`config.mk`:
```
export PLATFORM = asap7
export DESIGN_NAME = uart_word_tx
export DESIGN_NICKNAME = d
export VERILOG_FILES = /design/src/rtl/uart_pkg.sv /design/src/rtl/uart_baud_gen.sv /design/src/rtl/uart_word_tx.sv
export SDC_FILE = /design/constraint.sdc
export NUM_CORES = 1
export LEC_CHECK = 0
export ABC_AREA = 1
export BUFFER_PORTS_ARGS = -buffer_cell BUFx2_ASAP7_75t_R
export CAP_MARGIN = 20
export CORE_UTILIZATION = 59
export CORNER = BC
export DETAILED_ROUTE_END_ITERATION = 7
export PLACE_DENSITY = 0.8
export SYNTH_ARGS = -nofsm -noshare
export SYNTH_HDL_FRONTEND = slang
export SYNTH_HIERARCHICAL = 1
export SYNTH_MINIMUM_KEEP_SIZE = 0
export SYNTH_SLANG_ARGS = --single-unit
```
`constraint.sdc`:
```
# times in ps, capacitances in fF
create_clock -name CLK -period 260 [get_ports CLK]
set_input_delay 13 -clock CLK [delete_from_list [all_inputs] [get_ports CLK]]
set_output_delay 13 -clock CLK [all_outputs]
set_load 1 [all_outputs]
```
`src/rtl/uart_pkg.sv`:
```
// uart_pkg: shared types and helpers for the UART transmit/receive path.
//   parity_e    - parity selection encoding (none / even / odd)
//   state_t     - transmitter FSM state type with legacy-compatible constants
//   byte_parity - XOR-reduce of one byte (even-parity bit)
package uart_pkg;

    typedef enum logic [1:0] {
        PAR_NONE = 2'd0,
        PAR_EVEN = 2'd1,
        PAR_ODD  = 2'd2
    } parity_e;

    typedef logic [2:0] state_t;

    localparam state_t IDLE  = 3'd0;
    localparam state_t START = 3'd1;
    localparam state_t DATA  = 3'd2;
    localparam state_t PAR   = 3'd3;
    localparam state_t STOP  = 3'd4;

    function automatic logic byte_parity(input logic [7:0] b);
        return ^b;
    endfunction

endpackage

```
`src/rtl/uart_baud_gen.sv`:
```
// uart_baud_gen: bit-period counter shared by the UART transmitter and receiver.
//   CLK      in  system clock
//   CLR      in  asynchronous active-low reset
//   Enable   in  count while high; counter held at 0 while low
//   CLK_Baud out one-cycle strobe in the last cycle of each bit period
module uart_baud_gen #(
    parameter int BAUD_DIV = 434
) (
    input  logic CLK,
    input  logic CLR,
    input  logic Enable,
    output logic CLK_Baud
);

    localparam int CW = $clog2(BAUD_DIV);
    localparam logic [CW-1:0] LAST = CW'(BAUD_DIV - 1);

    logic [CW-1:0] cnt;

    always_ff @(posedge CLK or negedge CLR) begin
        if (!CLR) begin
            cnt <= '0;
        end else if (!Enable || cnt == LAST) begin
            cnt <= '0;
        end else begin
            cnt <= cnt + CW'(1);
        end
    end

    assign CLK_Baud = Enable && (cnt == LAST);

endmodule

```
`src/rtl/uart_word_tx.sv`:
```
// uart_word_tx: multi-byte UART transmitter. Accepts a DATA_W-bit word over
// Valid/Ready and sends it as DATA_W/8 back-to-back frames, LSB byte first.
//   CLK      in  system clock
//   CLR      in  asynchronous active-low reset
//   Data     in  word to send, sampled on accept
//   Valid    in  Data is valid
//   Ready    out block can accept a word
//   OUT_ser  out serial line, idle high
//   CLK_Baud out one-cycle strobe at the end of each transmitted bit
//   Busy     out a word is in flight
module uart_word_tx
    import uart_pkg::*;
#(
    parameter int DATA_W    = 32,
    parameter int BAUD_DIV  = 434,
    parameter int PARITY    = 0,
    parameter int STOP_BITS = 1
) (
    input  logic              CLK,
    input  logic              CLR,
    input  logic [DATA_W-1:0] Data,
    input  logic              Valid,
    output logic              Ready,
    output logic              OUT_ser,
    output logic              CLK_Baud,
    output logic              Busy
);

    localparam int   NBYTES  = DATA_W / 8;
    localparam int   BIW     = (NBYTES > 1) ? $clog2(NBYTES) : 1;
    localparam bit   HAS_PAR = (PARITY != int'(PAR_NONE));
    localparam logic PAR_INV = (PARITY == int'(PAR_ODD));
    localparam logic STOP_LAST = 1'(STOP_BITS - 1);
    localparam logic [BIW-1:0] BYTE_LAST = BIW'(NBYTES - 1);

    if (DATA_W % 8 != 0 || DATA_W < 8) begin : g_bad_data_w
        $error("uart_word_tx: DATA_W must be a multiple of 8 and >= 8");
    end
    if (BAUD_DIV < 2) begin : g_bad_baud_div
        $error("uart_word_tx: BAUD_DIV must be >= 2");
    end
    if (PARITY < 0 || PARITY > 2) begin : g_bad_parity
        $error("uart_word_tx: PARITY must be 0, 1 or 2");
    end
    if (STOP_BITS < 1 || STOP_BITS > 2) begin : g_bad_stop_bits
        $error("uart_word_tx: STOP_BITS must be 1 or 2");
    end

    state_t            state;
    logic [DATA_W-1:0] shreg;
    logic [BIW-1:0]    byte_idx;
    logic [2:0]        bit_cnt;
    logic              stop_cnt;
    logic              par_bit;
    logic              tick;
    logic              baud_en;

    // Counter only runs outside IDLE, so every word starts phase-aligned to accept.
    assign baud_en = (state != IDLE);

    uart_baud_gen #(
        .BAUD_DIV(BAUD_DIV)
    ) u_baud (
        .CLK     (CLK),
        .CLR     (CLR),
        .Enable  (baud_en),
        .CLK_Baud(tick)
    );

    assign CLK_Baud = tick;

    // OUT_ser is loaded with the level of the *next* bit on the edge that ends
    // the current one; the word shifts right so the active byte sits in [7:0].
    always_ff @(posedge CLK or negedge CLR) begin
        if (!CLR) begin
            state    <= IDLE;
            shreg    <= '0;
            byte_idx <= '0;
            bit_cnt  <= '0;
            stop_cnt <= 1'b0;
            par_bit  <= 1'b0;
            OUT_ser  <= 1'b1;
            Ready    <= 1'b1;
            Busy     <= 1'b0;
        end else begin
            case (state)
                IDLE: begin
                    if (Valid && Ready) begin
                        shreg    <= Data;
                        byte_idx <= '0;
                        bit_cnt  <= '0;
                        stop_cnt <= 1'b0;
                        state    <= START;
                        OUT_ser  <= 1'b0;
                        Ready    <= 1'b0;
                        Busy     <= 1'b1;
                    end
                end
                START: begin
                    if (tick) begin
                        state   <= DATA;
                        OUT_ser <= shreg[0];
                        par_bit <= byte_parity(shreg[7:0]) ^ PAR_INV;
                        bit_cnt <= '0;
                    end
                end
                DATA: begin
                    if (tick) begin
                        shreg <= shreg >> 1;
                        if (bit_cnt == 3'd7) begin
                            if (HAS_PAR) begin
                                state   <= PAR;
                                OUT_ser <= par_bit;
                            end else begin
                                state    <= STOP;
                                OUT_ser  <= 1'b1;
                                stop_cnt <= 1'b0;
                            end
                        end else begin
                            bit_cnt <= bit_cnt + 3'd1;
                            OUT_ser <= shreg[1];
                        end
                    end
                end
                PAR: begin
                    if (tick) begin
                        state    <= STOP;
                        OUT_ser  <= 1'b1;
                        stop_cnt <= 1'b0;
                    end
                end
                STOP: begin
                    if (tick) begin
                        if (stop_cnt == STOP_LAST) begin
                            if (byte_idx == BYTE_LAST) begin
                                state   <= IDLE;
                                OUT_ser <= 1'b1;
                                Ready   <= 1'b1;
                                Busy    <= 1'b0;
                            end else begin
                                byte_idx <= byte_idx + BIW'(1);
                                state    <= START;
                                OUT_ser  <= 1'b0;
                            end
                        end else begin
                            stop_cnt <= 1'b1;
                        end
                    end
                end
                default: begin
                    state   <= IDLE;
                    OUT_ser <= 1'b1;
                    Ready   <= 1'b1;
                    Busy    <= 1'b0;
                end
            endcase
        end
    end

endmodule

```
==> results.md, run 1 <==
- By area the synthesized netlist is led by DFFASRHQNx1_ASAP7_75t_R, NOR2x1_ASAP7_75t_R, AOI21x1_ASAP7_75t_R, AO21x1_ASAP7_75t_R, INVx1_ASAP7_75t_R.
- The source of the worst hold timing path is Data[26].
- Clock tree synthesis inserted a total of 5 buffers.
- The mapped netlist covers 48.1 µm².
- The number of violations of the max-capacitance limit is 0.
- The antenna diode count is 0.
- The DRC violation total after the first TritonRoute iteration is 83.
- The final layout contains 521 nets.
- The DRC violation count after routing is 0.
- The clock transition at the register clock pins on the worst setup and hold paths after CTS is 34 ps.
- By count the netlist is led by NOR2x1_ASAP7_75t_R, DFFASRHQNx1_ASAP7_75t_R, INVx1_ASAP7_75t_R, AOI21x1_ASAP7_75t_R, AO21x1_ASAP7_75t_R.
- The overall track demand over capacity in global routing is 0.0825.
- Static timing analysis puts the maximum clock frequency at 4.22 GHz.
- The H-tree was split into 2 levels.
- Dividing total power by cell area gives a power density of 27800 nW/µm².
- The switching share of power is 0.451.
- Synthesis inferred 52 register bits.
- In this run the worst path has a maximum fanout of 36.
- Setup violations remaining at the end of the flow were counted as 0.
- Of the available clock period, the critical path in the final layout requires 0.911.
- The placed wire-length estimate is 542 µm.
- The run finished with clean final reports.
- The post-CTS repair timing setup buffer count is 0.
- Dividing the detail-routed wire length by the instance count gives 1.39 µm.
- The area of the die is 122 µm².
- A synthesized cell averages 0.134 µm².
- The total of hold buffers inserted after clock tree synthesis is 37.
- The slowest stage of the critical path is the DFFASRHQNx1_ASAP7_75t_R cell.
- The aggregate global routing overflow is 0.
- The sum of negative setup slack is 0 ps.
- The area taken by flip-flops and latches is 19.7 µm².
- After detailed routing, the total wire length is 769 µm.
- Dividing the detail-routed via count by the number of cells gives 5.83.
- The number of gates resized after CTS was 0.
- The startpoint of the most critical setup path is u_baud/cnt[7].
- The tree is rooted in a BUFx2_ASAP7_75t_R.
- The time the final worst path needs with I/O delays and setup is 237 ps.
- Of the cells placed in the final design, the portion with a size suffix greater than 1 is 0.255.
- By startpoint and endpoint, the worst setup path is classified as flip-flop to flip-flop.
- The part of the Yosys area used for sequential elements is 0.410.
- The count of cells in the finished layout, fillers not included, comes to 553.
- The area growth from synthesis to layout is 19.8%.
- The required time at the endpoint of the critical path is 289 ps.
- The type of the worst min-delay path is primary input to flip-flop.
- The part of the total power dissipated in combinational logic is 0.559.
- The detailed-routing iteration count for the pre-antenna-repair pass is 2.
- Setup repair after global routing left no endpoint under its margin.
- After detailed placement, the design holds a cell count of 508.
- The via count of the routed design is 3225.
- The clock tree from TritonCTS is done.
- The kind of cell with the highest combined delay along the critical path is buffers and inverters.
- The number of global-route vias before repair came to 3201.
- For this run, the leading register cell type out of synthesis is DFFASRHQNx1_ASAP7_75t_R.
- In this run the core area contains 33 standard-cell rows.
- Summing all multi-input logic gate instances after layout gives 23.9 µm².
- The leakage power is 27.4 nW.
- The kind of start point of the critical path is a flip-flop.
- Clock tree synthesis found a total of 52 sinks.
- Clock skew on the completed layout was measured at 4.59 ps.
- Summed over all nets, the switching power comes to 0.721 mW.
- The starting utilization of the core area is 0.603.
- The cell repeated most along the worst path is INVx1_ASAP7_75t_R.
- The number of buffers and inverters on the critical path is 3.
- The maximum number of pins on one net before global-route repair is 46.
- Pin placement for this block handled 39 I/O pins.
- Synthesis produced a netlist whose cell count is 359.
- The area share of the largest cell type after synthesis is 0.410.
- The internal power of the cells totals 0.879 mW.
- The post-detailed-route count of antenna-violating nets is 0.
- The type of destination of the critical path is a flip-flop.
- In this run the deepest clock path goes through 2 buffers.
- The number of max-slew violations in the final report is 0.
- Of the total power, registers draw 0.349.
- For the pin with the worst max-slew slack, the measured transition is 92.1 ps.
- VDD sags by at most 7.69 mV.
- The dominant cell by count in the synthesized netlist is NOR2x1_ASAP7_75t_R.
- The worst relative slew slack is 0.712.
- The die extent in x is 11.0 µm.
- Of the total power, the clock network draws 0.092.
- The data arrival time of the critical path is 266 ps.
- The share of flip-flops with an asynchronous set or reset is 1.00.
- The hold violation count in the final report came to 0.
- The layout has 416 filler cells.
- The wire length of the first global-routing pass is 1350 µm.
- The Yosys step of the flow raised 33 warnings.
- The largest incremental delay on the critical path is 58 ps.
- At the end of routability-driven placement, the weighted congestion stood at 0.537.
- The signal on the critical path passes through INVx1 > AND3x1 > AND4x1 > INVx1 > OAI21x1 > BUFx6f > NOR2x1 > AOI21x1.
- The clock latency on the worst-skew pair is 42 ps.
- The number of distinct library cells after synthesis is 26.
- The quantity of I/O buffers inserted on ports is 38.
- The reg-to-reg critical path startpoint is u_baud/cnt[7].
- After floorplanning, the core was sized to cover 79.9 µm².
- DFFASRHQNx1_ASAP7_75t_R takes more of the synthesized area than any other cell.
- The die is 11.0 µm tall.
## power by group through the flow
| stage | clock network, mW | logic, mW | registers (mW) |
|---|---|---|---|
| final | 0.147 | 0.895 | 0.558 |
| after global placement | 0 | 0.870 | 0.567 |
| after detailed placement | 0 | 0.883 | 0.568 |
| after CTS | 0.152 | 0.898 | 0.559 |
| after global routing | 0.159 | 0.941 | 0.568 |
| after floorplan | 0 | 0.818 | 0.562 |
## worst reg2reg max path, delay by kind of cell (launching register included)
kind	cells	stage delay [ps]
AOI/OAI and AO/OA	2	30
buffers and inverters	3	64
and+or+nand+nor	3	71
DFF	1	58
## metrics by stage
step / instance area, µm² / power [mW] / setup WS (ps) / hold WS [ps] / utilization
final: 57.7 / 1.60 / 23.1 / 1.79 / 0.722
after global routing: 57.7 / 1.67 / 16.4 / 0.447 / 0.722
after CTS: 57.7 / 1.61 / 26.9 / 1.40 / 0.722
after detailed placement: 54.3 / 1.45 / 33.5 / 31.2 / 0.679
after global placement: 54.3 / 1.44 / 37.4 / 31.6 / 0.679
after floorplan: 50.3 / 1.38 / 37.4 / -12.8 / -
## layout make-up
type	count	share of cell area
repair buffers	87	0.116
inverters	56	0.0435
clock buffers	7	0.0106
multi-input cells	232	0.414
flip-flops and latches	52	0.342
clock inverters	1	0.00152
well taps	66	0.0334
tie cells	52	0.0394
## registers in the layout, indices dropped and copies added (netlist names)
signal	cells
OUT_ser	1
shreg	32
Busy	1
byte_idx	2
bit_cnt	3
u_baud/cnt	9
Ready	1
state	3
## routing by layer
layer / global-route usage / vias to the layer above / part of all wire / wire length (µm)
M7: 0 / - / 0 / 0
M6: 0 / 0 / 0 / 0
M5: 0.0212 / 0 / 0.029 / 22
M4: 0.0168 / 27 / 0.062 / 48
M3: 0.170 / 135 / 0.50 / 387
M2: 0.194 / 1751 / 0.40 / 311
M1: - / 1312 / - / -
## logic make-up after synthesis
kind of cell	synth area share
XOR/XNOR	0.0267
other	0.00182
flip-flops	0.410
AO/OA/AOI/OAI	0.196
buffers and inverters	0.0930
AND/OR/NAND/NOR	0.273
## placed cells by master, fill, tap and decap left out
master and count:
BUFx2_ASAP7_75t_R 81, NAND2x2_ASAP7_75t_R 2, INVx4_ASAP7_75t_R 1, OAI21x1_ASAP7_75t_R 13, AND4x1_ASAP7_75t_R 3, XNOR2x2_ASAP7_75t_R 2, NAND3x2_ASAP7_75t_R 1, XOR2x2_ASAP7_75t_R 6
AND3x1_ASAP7_75t_R 3, AOI21x1_ASAP7_75t_R 42, NOR2x1_ASAP7_75t_R 81, TIEHIx1_ASAP7_75t_R 52, BUFx3_ASAP7_75t_R 9, DFFASRHQNx1_ASAP7_75t_R 52, AO21x1_ASAP7_75t_R 32, AND2x2_ASAP7_75t_R 7
NAND3x1_ASAP7_75t_R 7, INVx1_ASAP7_75t_R 52, NAND2x1_ASAP7_75t_R 22, OA21x2_ASAP7_75t_R 2, BUFx8_ASAP7_75t_R 1, NOR2x2_ASAP7_75t_R 3, NOR3x1_ASAP7_75t_R 4, INVx2_ASAP7_75t_R 4
OR2x2_ASAP7_75t_R 2, BUFx6f_ASAP7_75t_R 3
## path summary, 6_finish.rpt
path / slack (ps) / end / cells after the start
max: 23 / shreg[29] / 8
min: 2 / shreg[26] / 5
max reg2reg: 23 / shreg[29] / 8
min reg2reg: 39 / shreg[31] / 1
max in group asynchronous: 207 / shreg[7] / 5
min in group asynchronous: 9 / Ready / 5
Note: power is estimated with default switching activity, not from simulation.
==> run 2, diff against run 1 <==
--- a/config.mk
+++ b/config.mk
@@ -8,10 +8,11 @@
 export ABC_AREA = 1
 export BUFFER_PORTS_ARGS = -buffer_cell BUFx2_ASAP7_75t_R
 export CAP_MARGIN = 20
-export CORE_UTILIZATION = 59
+export CORE_UTILIZATION = 64
 export CORNER = BC
 export DETAILED_ROUTE_END_ITERATION = 7
-export PLACE_DENSITY = 0.8
+export PLACE_DENSITY = 0.86
+export RECOVER_POWER = 25
 export SYNTH_ARGS = -nofsm -noshare
 export SYNTH_HDL_FRONTEND = slang
 export SYNTH_HIERARCHICAL = 1
==> constraint.sdc (replaced) <==
# times in ps, capacitances in fF
create_clock -name CLK -period 300 [get_ports CLK]
set_input_delay 15 -clock CLK [delete_from_list [all_inputs] [get_ports CLK]]
set_output_delay 15 -clock CLK [all_outputs]
set_load 1 [all_outputs]
==> results.md, run 2 (synthesized netlist as in run 1, its figures left out) <==
- The via count of the routed design was 3196 (-0.90%).
- The number of clock buffers inserted by TritonCTS was 5 (unchanged).
- The number of violations of the max-capacitance limit is 0 (unchanged).
- The total area of multi-input combinational cells is 23.9 µm² (unchanged).
- The type of destination of the critical path is a flip-flop.
- The hold violation count in the final report is 0 (unchanged).
- The achievable frequency is 3.95 GHz (-6.5%).
- The number of gates resized after cts is 0 (unchanged).
- Compared with the post-synthesis result, the final layout area differs by 18.8%.
- The run finished with clean final reports.
- The via density per instance is 5.89 (+0.93%).
- The area of the die came to 114 µm² (-6.4%).
- The largest buffer count on any clock path came to 2 (unchanged).
- Leaving out fill and tap cells, the most frequent cell in the layout is NOR2x1_ASAP7_75t_R.
- The number of global-route vias before repair is 3133 (-2.1%).
- The worst relative slew slack was 0.568 (-0.144).
- The setup clock skew after layout is 5.05 ps (+0.461 ps).
- The data arrival time of the critical path is 283 ps (+17 ps).
- The aggregate global routing overflow came to 0 (unchanged).
- The overall track demand over capacity in global routing is 0.0879 (+0.00549).
- The power after layout is 1.39 mW (-13%).
- The count of fill cells added during filler insertion came to 358 (-14%).
- The quantity of I/O buffers inserted on ports is 38 (unchanged).
- TritonCTS built the clock tree.
- The H-tree depth is 2 (unchanged).
- STA classifies the critical path startpoint as a flip-flop.
- The core area is 72.3 µm² (-9.5%).
- The clock transition at the register clock pins on the worst setup and hold paths after CTS is 37 ps (+2 ps).
- The top cell types in the final layout, fill and taps aside, are NOR2x1_ASAP7_75t_R, BUFx2_ASAP7_75t_R, DFFASRHQNx1_ASAP7_75t_R, TIEHIx1_ASAP7_75t_R, INVx1_ASAP7_75t_R.
- The filler-free cell count of the finished design came to 543 (-1.8%).
- The die extent in x came to 10.7 µm (-3.3%).
- The kind of critical path is flip-flop to flip-flop.
- The power per standard cell area came to 24300 nW/µm² (-13%).
- The sum of negative setup slack is 0 ps (unchanged).
- The time the final worst path needs with I/O delays and setup is 253 ps (+16.5 ps).
- The placed instance count is 500 (-1.6%).
- The starting utilization of the core area is 0.666 (+0.0629).
- The highest net fanout along the worst path is 34 (-5.6%).
- The maximum number of pins on one net before global-route repair came to 39 (-15%).
- The number of rows in the core area is 31 (-6.1%).
- The placed wire-length estimate came to 547 µm (+0.94%).
- The wire length of the first global-routing pass is 1320 µm (-2.7%).
- The maximum resistive drop on vdd is 7.21 mV (-6.3%).
- The register with the most flip-flops is shreg.
- The final hold slack was 2.39 ps (+0.600 ps).
- The number of max-slew violations in the final report is 0 (unchanged).
- The DRC violation count after routing came to 0 (unchanged).
- The routed wire length is 755 µm (-1.8%).
- In this run the worst hold path is classified as primary input to flip-flop.
- The clock latency on the worst-skew pair is 43 ps (about the same).
- Setup repair after global routing left no endpoint under its margin.
- The required time at the endpoint of the critical path is 329 ps (+40 ps).
- The final count of negative-setup-slack endpoints is 0 (unchanged).
- The clock root buffer master is BUFx2_ASAP7_75t_R.
- The flip-flop count of the largest register after layout came to 32 (unchanged).
- The height of the chip came to 10.7 µm (-3.3%).
- The slack of the worst reg-to-reg path is 47 ps (+24 ps).
- The fraction of final layout cells with drive strength greater than 1 is 0.245 (-0.00930).
- The area taken by flip-flops and latches is 19.7 µm² (unchanged).
- The largest registers in the layout are shreg (32), u_baud/cnt (9).
- The number of I/O pins is 39 (unchanged).
- The share of the core filled with cells is 0.790 (+0.0683).
- The share of the cycle needed by the critical path after routing was 0.844 (-0.0666).
- The final-stage net count was 515 (-1.2%).
- The leakage power was 27.1 nW (-1.1%).
- The actual slew at the worst max-slew pin came to 138 ps (+46.1 ps).
- The routed wire length per instance is 1.39 µm (about the same).
- The clock sink count is 52 (unchanged).
- The post-detailed-route count of antenna-violating nets is 0 (unchanged).
- The antenna diode count is 0 (unchanged).
- The weighted congestion reported at the end of routability-driven placement is 0.510 (-5.0%).
- The DRC violation total after the first TritonRoute iteration is 91 (+9.6%).
- The detailed-routing iteration count for the pre-antenna-repair pass is 3 (+1).
[run 2: final timing paths]
check	startpoint	end	cells after the start
max in group asynchronous	CLR	state[2]	4
min reg2reg	shreg[31]	shreg[31]	1
min	Data[14]	shreg[14]	5
max reg2reg	u_baud/cnt[0]	shreg[27]	8
max	u_baud/cnt[0]	shreg[27]	8
min in group asynchronous	CLR	byte_idx[0]	4
[run 2: stage by stage]
step	setup slack, ps	cell area [µm²]
finish	46.7	57.2
global route	37.6	57.2
detailed placement	58.1	53.9
global placement	62.7	53.9
CTS	51.0	57.2
floorplan	77.4	50.3
[run 2: what timing repair did]
item | 4_1_cts | 5_1_grt
setup buffers | 0 | 0
hold buffers | 35 | 0
endpoints found under the hold margin | 46 | 0
[run 2: power breakdown]
group	internal [mW]	total, mW	switching, mW
registers	0.412	0.497	0.0857
logic	0.298	0.754	0.456
clock network	0.0501	0.136	0.0860
total	0.760	1.39	0.628
[run 2: layer usage]
| metal | vias to the layer above | wire [µm] | GRT usage |
|---|---|---|---|
| M1 | 1300 | - | - |
| M4 | 26 | 53 | 0.0252 |
| M2 | 1743 | 283 | 0.191 |
| M7 | - | 0 | 0 |
| M6 | 0 | 0 | 0 |
| M3 | 127 | 398 | 0.190 |
| M5 | 0 | 20 | 0.0221 |
[run 2: worst max-delay path, stage by stage, from the launching register on]
cell                     delay, ps
DFFASRHQNx1_ASAP7_75t_R         67
INVx1_ASAP7_75t_R               12
AND3x1_ASAP7_75t_R              18
AND4x1_ASAP7_75t_R              33
INVx1_ASAP7_75t_R               19
OAI21x1_ASAP7_75t_R             20
BUFx6f_ASAP7_75t_R              29
NOR2x1_ASAP7_75t_R              16
AOI21x1_ASAP7_75t_R             12
[run 2: layout make-up]
class / count / share of cell area
Multi-Input combinational cell: 232 / 0.417
Tap cell: 62 / 0.0316
Tie cell: 52 / 0.0398
Clock inverter: 2 / 0.00281
Sequential cell: 52 / 0.345
Inverter: 56 / 0.0439
Clock buffer: 6 / 0.0105
Timing Repair Buffer: 81 / 0.109
==> run 3, diff against run 2 <==
--- a/config.mk
+++ b/config.mk
@@ -5,13 +5,13 @@
 export SDC_FILE = /design/constraint.sdc
 export NUM_CORES = 1
 export LEC_CHECK = 0
-export ABC_AREA = 1
+export ABC_AREA = 0
 export BUFFER_PORTS_ARGS = -buffer_cell BUFx2_ASAP7_75t_R
 export CAP_MARGIN = 20
-export CORE_UTILIZATION = 64
+export CORE_UTILIZATION = 54
 export CORNER = BC
 export DETAILED_ROUTE_END_ITERATION = 7
-export PLACE_DENSITY = 0.86
+export PLACE_DENSITY = 0.78
 export RECOVER_POWER = 25
 export SYNTH_ARGS = -nofsm -noshare
 export SYNTH_HDL_FRONTEND = slang
==> constraint.sdc (replaced) <==
# times in ps, capacitances in fF
create_clock -name CLK -period 210 [get_ports CLK]
set_input_delay 10.5 -clock CLK [delete_from_list [all_inputs] [get_ports CLK]]
set_output_delay 10.5 -clock CLK [all_outputs]
set_load 1 [all_outputs]
==> results.md, run 3 <==
- The M4 track demand over resource is 0.0195 (-0.00571).
- The reg-to-reg critical path startpoint is u_baud/cnt[5].
- The number of global-route vias before repair is 3488 (+11%).
- The main flop type after synthesis is DFFASRHQNx1_ASAP7_75t_R.
- The share of flip-flops with an asynchronous set or reset came to 1.00 (unchanged).
- The combined area of all synthesized cells is 48.2 µm² (about the same).
- The M2 track demand over resource is 0.212 (+0.0217).
- The number of rows in the core area is 34 (+9.7%).
- The fraction of final layout cells with drive strength greater than 1 came to 0.352 (+0.107).
- The clock root buffer master is BUFx2_ASAP7_75t_R.
- The logic depth of the worst register-to-register path came to 8 (unchanged).
- The worst setup path is captured at a flip-flop.
- The pre-CTS setup slack was 4.52 ps (-53.6 ps).
- The area of the die was 131 µm² (+15%).
- The antenna diode count is 0 (unchanged).
- The M3 track demand over resource was 0.174 (-0.0159).
- The power after layout is 1.52 mW (+9.5%).
- The number of violations of the max-capacitance limit is 0 (unchanged).
- The die extent in x is 11.4 µm (+7.2%).
- The data arrival time of the critical path was 233 ps (-49 ps).
- The DRC violation count after routing is 0 (unchanged).
- The largest registers in the layout are shreg (32), u_baud/cnt (9).
- The top cell types in the final layout, fill and taps aside, are BUFx2_ASAP7_75t_R, DFFASRHQNx1_ASAP7_75t_R, TIEHIx1_ASAP7_75t_R.
- The aggregate global routing overflow was 0 (unchanged).
- The mean instance size in the synthesized netlist came to 0.136 µm² (+1.8%).
- The clock sink count is 52 (unchanged).
- The flip-flop count of the largest register after layout is 32 (unchanged).
- The actual slew at the worst max-slew pin is 85.1 ps (-53.1 ps).
- The worst relative slew slack is 0.734 (+0.166).
- The total area of multi-input combinational cells came to 24.1 µm² (+1.0%).
- The largest area contributor in the synthesized netlist is DFFASRHQNx1_ASAP7_75t_R.
- The leakage power is 28.7 nW (+6.0%).
- The growth of design area from synthesis to finish is 19.4%.
- The detailed-routing iteration count for the pre-antenna-repair pass came to 5 (+2).
- The register with the most flip-flops is shreg.
- The DRC violation total after the first TritonRoute iteration is 203 (+120%).
- The required time at the endpoint of the critical path is 240 ps (-90 ps).
- The highest net fanout along the worst path came to 7 (-79%).
- Among cell families on the critical path, the largest total delay comes from simple AND/OR/NAND/NOR gates.
- The instance count on the critical path was 8 (unchanged).
- The clock transition at the register clock pins on the worst setup and hold paths after CTS is 35 ps (about the same).
- The final count of negative-setup-slack endpoints was 0 (unchanged).
- The power per standard cell area is 26400 nW/µm² (+8.8%).
- The maximum number of pins on one net before global-route repair came to 39 (unchanged).
- The hold-critical path depth is 4 (-1).
- The weighted congestion reported at the end of routability-driven placement is 0.509 (about the same).
- The post-CTS repair timing setup buffer count is 0 (unchanged).
- The area share of the largest cell type after synthesis is 0.409 (about the same).
- The overall track demand over capacity in global routing came to 0.0883 (+0.000381).
- The achievable frequency came to 4.91 GHz (+24%).
- The quantity of I/O buffers inserted on ports is 38 (unchanged).
- The starting utilization of the core area came to 0.558 (-0.107).
- The critical path starts at u_baud/cnt[5].
- The library cell used most frequently in the layout, excluding fill and tap cells, is BUFx2_ASAP7_75t_R.
- The height of the chip is 11.4 µm (+7.2%).
- The flow ran to the end, and the final reports show no timing, DRC or antenna violations.
- The final hold slack is 1.79 ps (-0.596 ps).
- Walking the worst path, the cells encountered are NOR2x1 > AND5x2 > AND3x4 > BUFx4f > INVx2 > AND3x1 > OA31x2 > AOI21x1.
- The wire length of the first global-routing pass came to 1580 µm (+20%).
- Setup repair after global routing left no endpoint under its margin.
- The clock latency on the worst-skew pair is 44 ps (about the same).
- The cell type of the slowest stage on the worst timing path is DFFASRHQNx1_ASAP7_75t_R.
- The time the final worst path needs with I/O delays and setup is 204 ps (-49.5 ps).
- The routed wire length is 938 µm (+24%).
- The placed wire-length estimate is 631 µm (+15%).
- The total of flip-flops plus latches after synthesis is 52 (unchanged).
- The most utilized layer in the global route result is M2.
- By instance count, the leading cell after synthesis is DFFASRHQNx1_ASAP7_75t_R.
- The part of the Yosys area used for sequential elements is 0.409 (about the same).
- By count the netlist is led by DFFASRHQNx1_ASAP7_75t_R, INVx1_ASAP7_75t_R, OR3x1_ASAP7_75t_R, AO21x1_ASAP7_75t_R, OA21x2_ASAP7_75t_R.
- The H-tree depth is 2 (unchanged).
- The share of the cycle needed by the critical path after routing is 0.971 (+0.126).
- The clock tree from TritonCTS is done.
- The gate count of the mapped netlist is 353 (-1.7%).
- The largest buffer count on any clock path is 2 (unchanged).
- The hold violation count in the final report is 0 (unchanged).
- The routed wire length per instance came to 1.78 µm (+28%).
- The post-detailed-route count of antenna-violating nets is 0 (unchanged).
- The worst setup path is launched from a flip-flop.
- The setup clock skew after layout is 5.55 ps (+0.500 ps).
- The worst hold path belongs to the class primary input to flip-flop.
- The largest incremental delay on the critical path is 50 ps (-17 ps).
- The area taken by flip-flops and latches is 19.7 µm² (unchanged).
- The number of buffers and inverters on the critical path is 2 (-1).
- The worst hold path begins at Data[8].
- The number of distinct library cells after synthesis is 35 (+35%).
- The critical path in this run is classified as flip-flop to flip-flop.
- The number of I/O pins is 39 (unchanged).
- The via count of the routed design is 3738 (+17%).
- The via density per instance was 7.08 (+20%).
- The count of fill cells added during filler insertion came to 483 (+35%).
- In the post-synthesis netlist, the biggest area contributors are DFFASRHQNx1_ASAP7_75t_R, AO221x1_ASAP7_75t_R, OA21x2_ASAP7_75t_R, OR3x1_ASAP7_75t_R, AO21x1_ASAP7_75t_R.
- The number of max-slew violations in the final report was 0 (unchanged).
- The maximum resistive drop on vdd is 6.45 mV (-10%).
- The core area is 86.3 µm² (+19%).
- The smallest setup slack after layout was 6.17 ps (-40.5 ps).
- The Yosys warning count is 33 (unchanged).
- The number of clock buffers inserted by TritonCTS is 5 (unchanged).
- The final-stage net count was 494 (-4.1%).
## run 3: stage by stage
stage / TNS [ps] / cell area (µm²) / std cells / util
2_1_floorplan: -322 / 51.0 / 403 / -
6_report: 0 / 57.5 / 528 / 0.667
4_1_cts: 0 / 57.2 / 524 / 0.663
5_1_grt: 0 / 57.5 / 528 / 0.667
3_5_place_dp: 0 / 55.5 / 502 / 0.644
3_3_place_gp: 0 / 55.5 / 502 / 0.644
## run 3: area by class of cell
| cell class | count | area share |
|---|---|---|
| tie cells | 52 | 0.0395 |
| well taps | 68 | 0.0345 |
| clock inverters | 3 | 0.00380 |
| clock buffers | 5 | 0.00634 |
| inverters | 48 | 0.0375 |
| repair buffers | 81 | 0.117 |
| multi-input cells | 219 | 0.419 |
| flip-flops and latches | 52 | 0.343 |
## run 3: cell families (layout without fill, tap and decap cells)
group	Yosys count	count (layout)	synth area share
AOI/OAI and AO/OA	131	131	0.312
xor gates and xnor gates	4	4	0.0133
buffers and inverters	80	137	0.100
DFF	52	52	0.409
other	2	52	0.00182
and+or+nand+nor	84	84	0.164
## run 3: worst register-to-register path, stage by stage, from the launching register on
cell	delay, ps
DFFASRHQNx1_ASAP7_75t_R	50
NOR2x1_ASAP7_75t_R	11
AND5x2_ASAP7_75t_R	32
AND3x4_ASAP7_75t_R	24
BUFx4f_ASAP7_75t_R	17
INVx2_ASAP7_75t_R	9
AND3x1_ASAP7_75t_R	18
OA31x2_ASAP7_75t_R	19
AOI21x1_ASAP7_75t_R	9
## run 3: worst paths after layout
check | to | slack (ps)
setup reg to reg | OUT_ser | 6
hold reg to reg | bit_cnt[2] | 47
hold / removal | shreg[8] | 2
min in group asynchronous | Ready | 8
setup / recovery | OUT_ser | 6
max in group asynchronous | shreg[4] | 160
## run 3: per-layer routing
layer  wire length [µm]  share of wire  vias to the layer above
M2                  338           0.36                     2029
M4                  102           0.11                       33
M1                    -              -                     1417
M6                    0              0                        0
M7                    0              0                        -
M5                   32          0.034                        0
M3                  464           0.49                      259
## run 3: repair_timing
action                     in CTS  in global routing
resized for setup               3                  3
hold buffers                   14                  4
setup endpoints to repair       4                  4
hold endpoints to repair       37                  4
## run 3: report_power, final
part           leakage, nW  switching (mW)  internal [mW]
registers             6.11          0.0768          0.594
logic                 22.3           0.337          0.343
clock network        0.364           0.127         0.0415
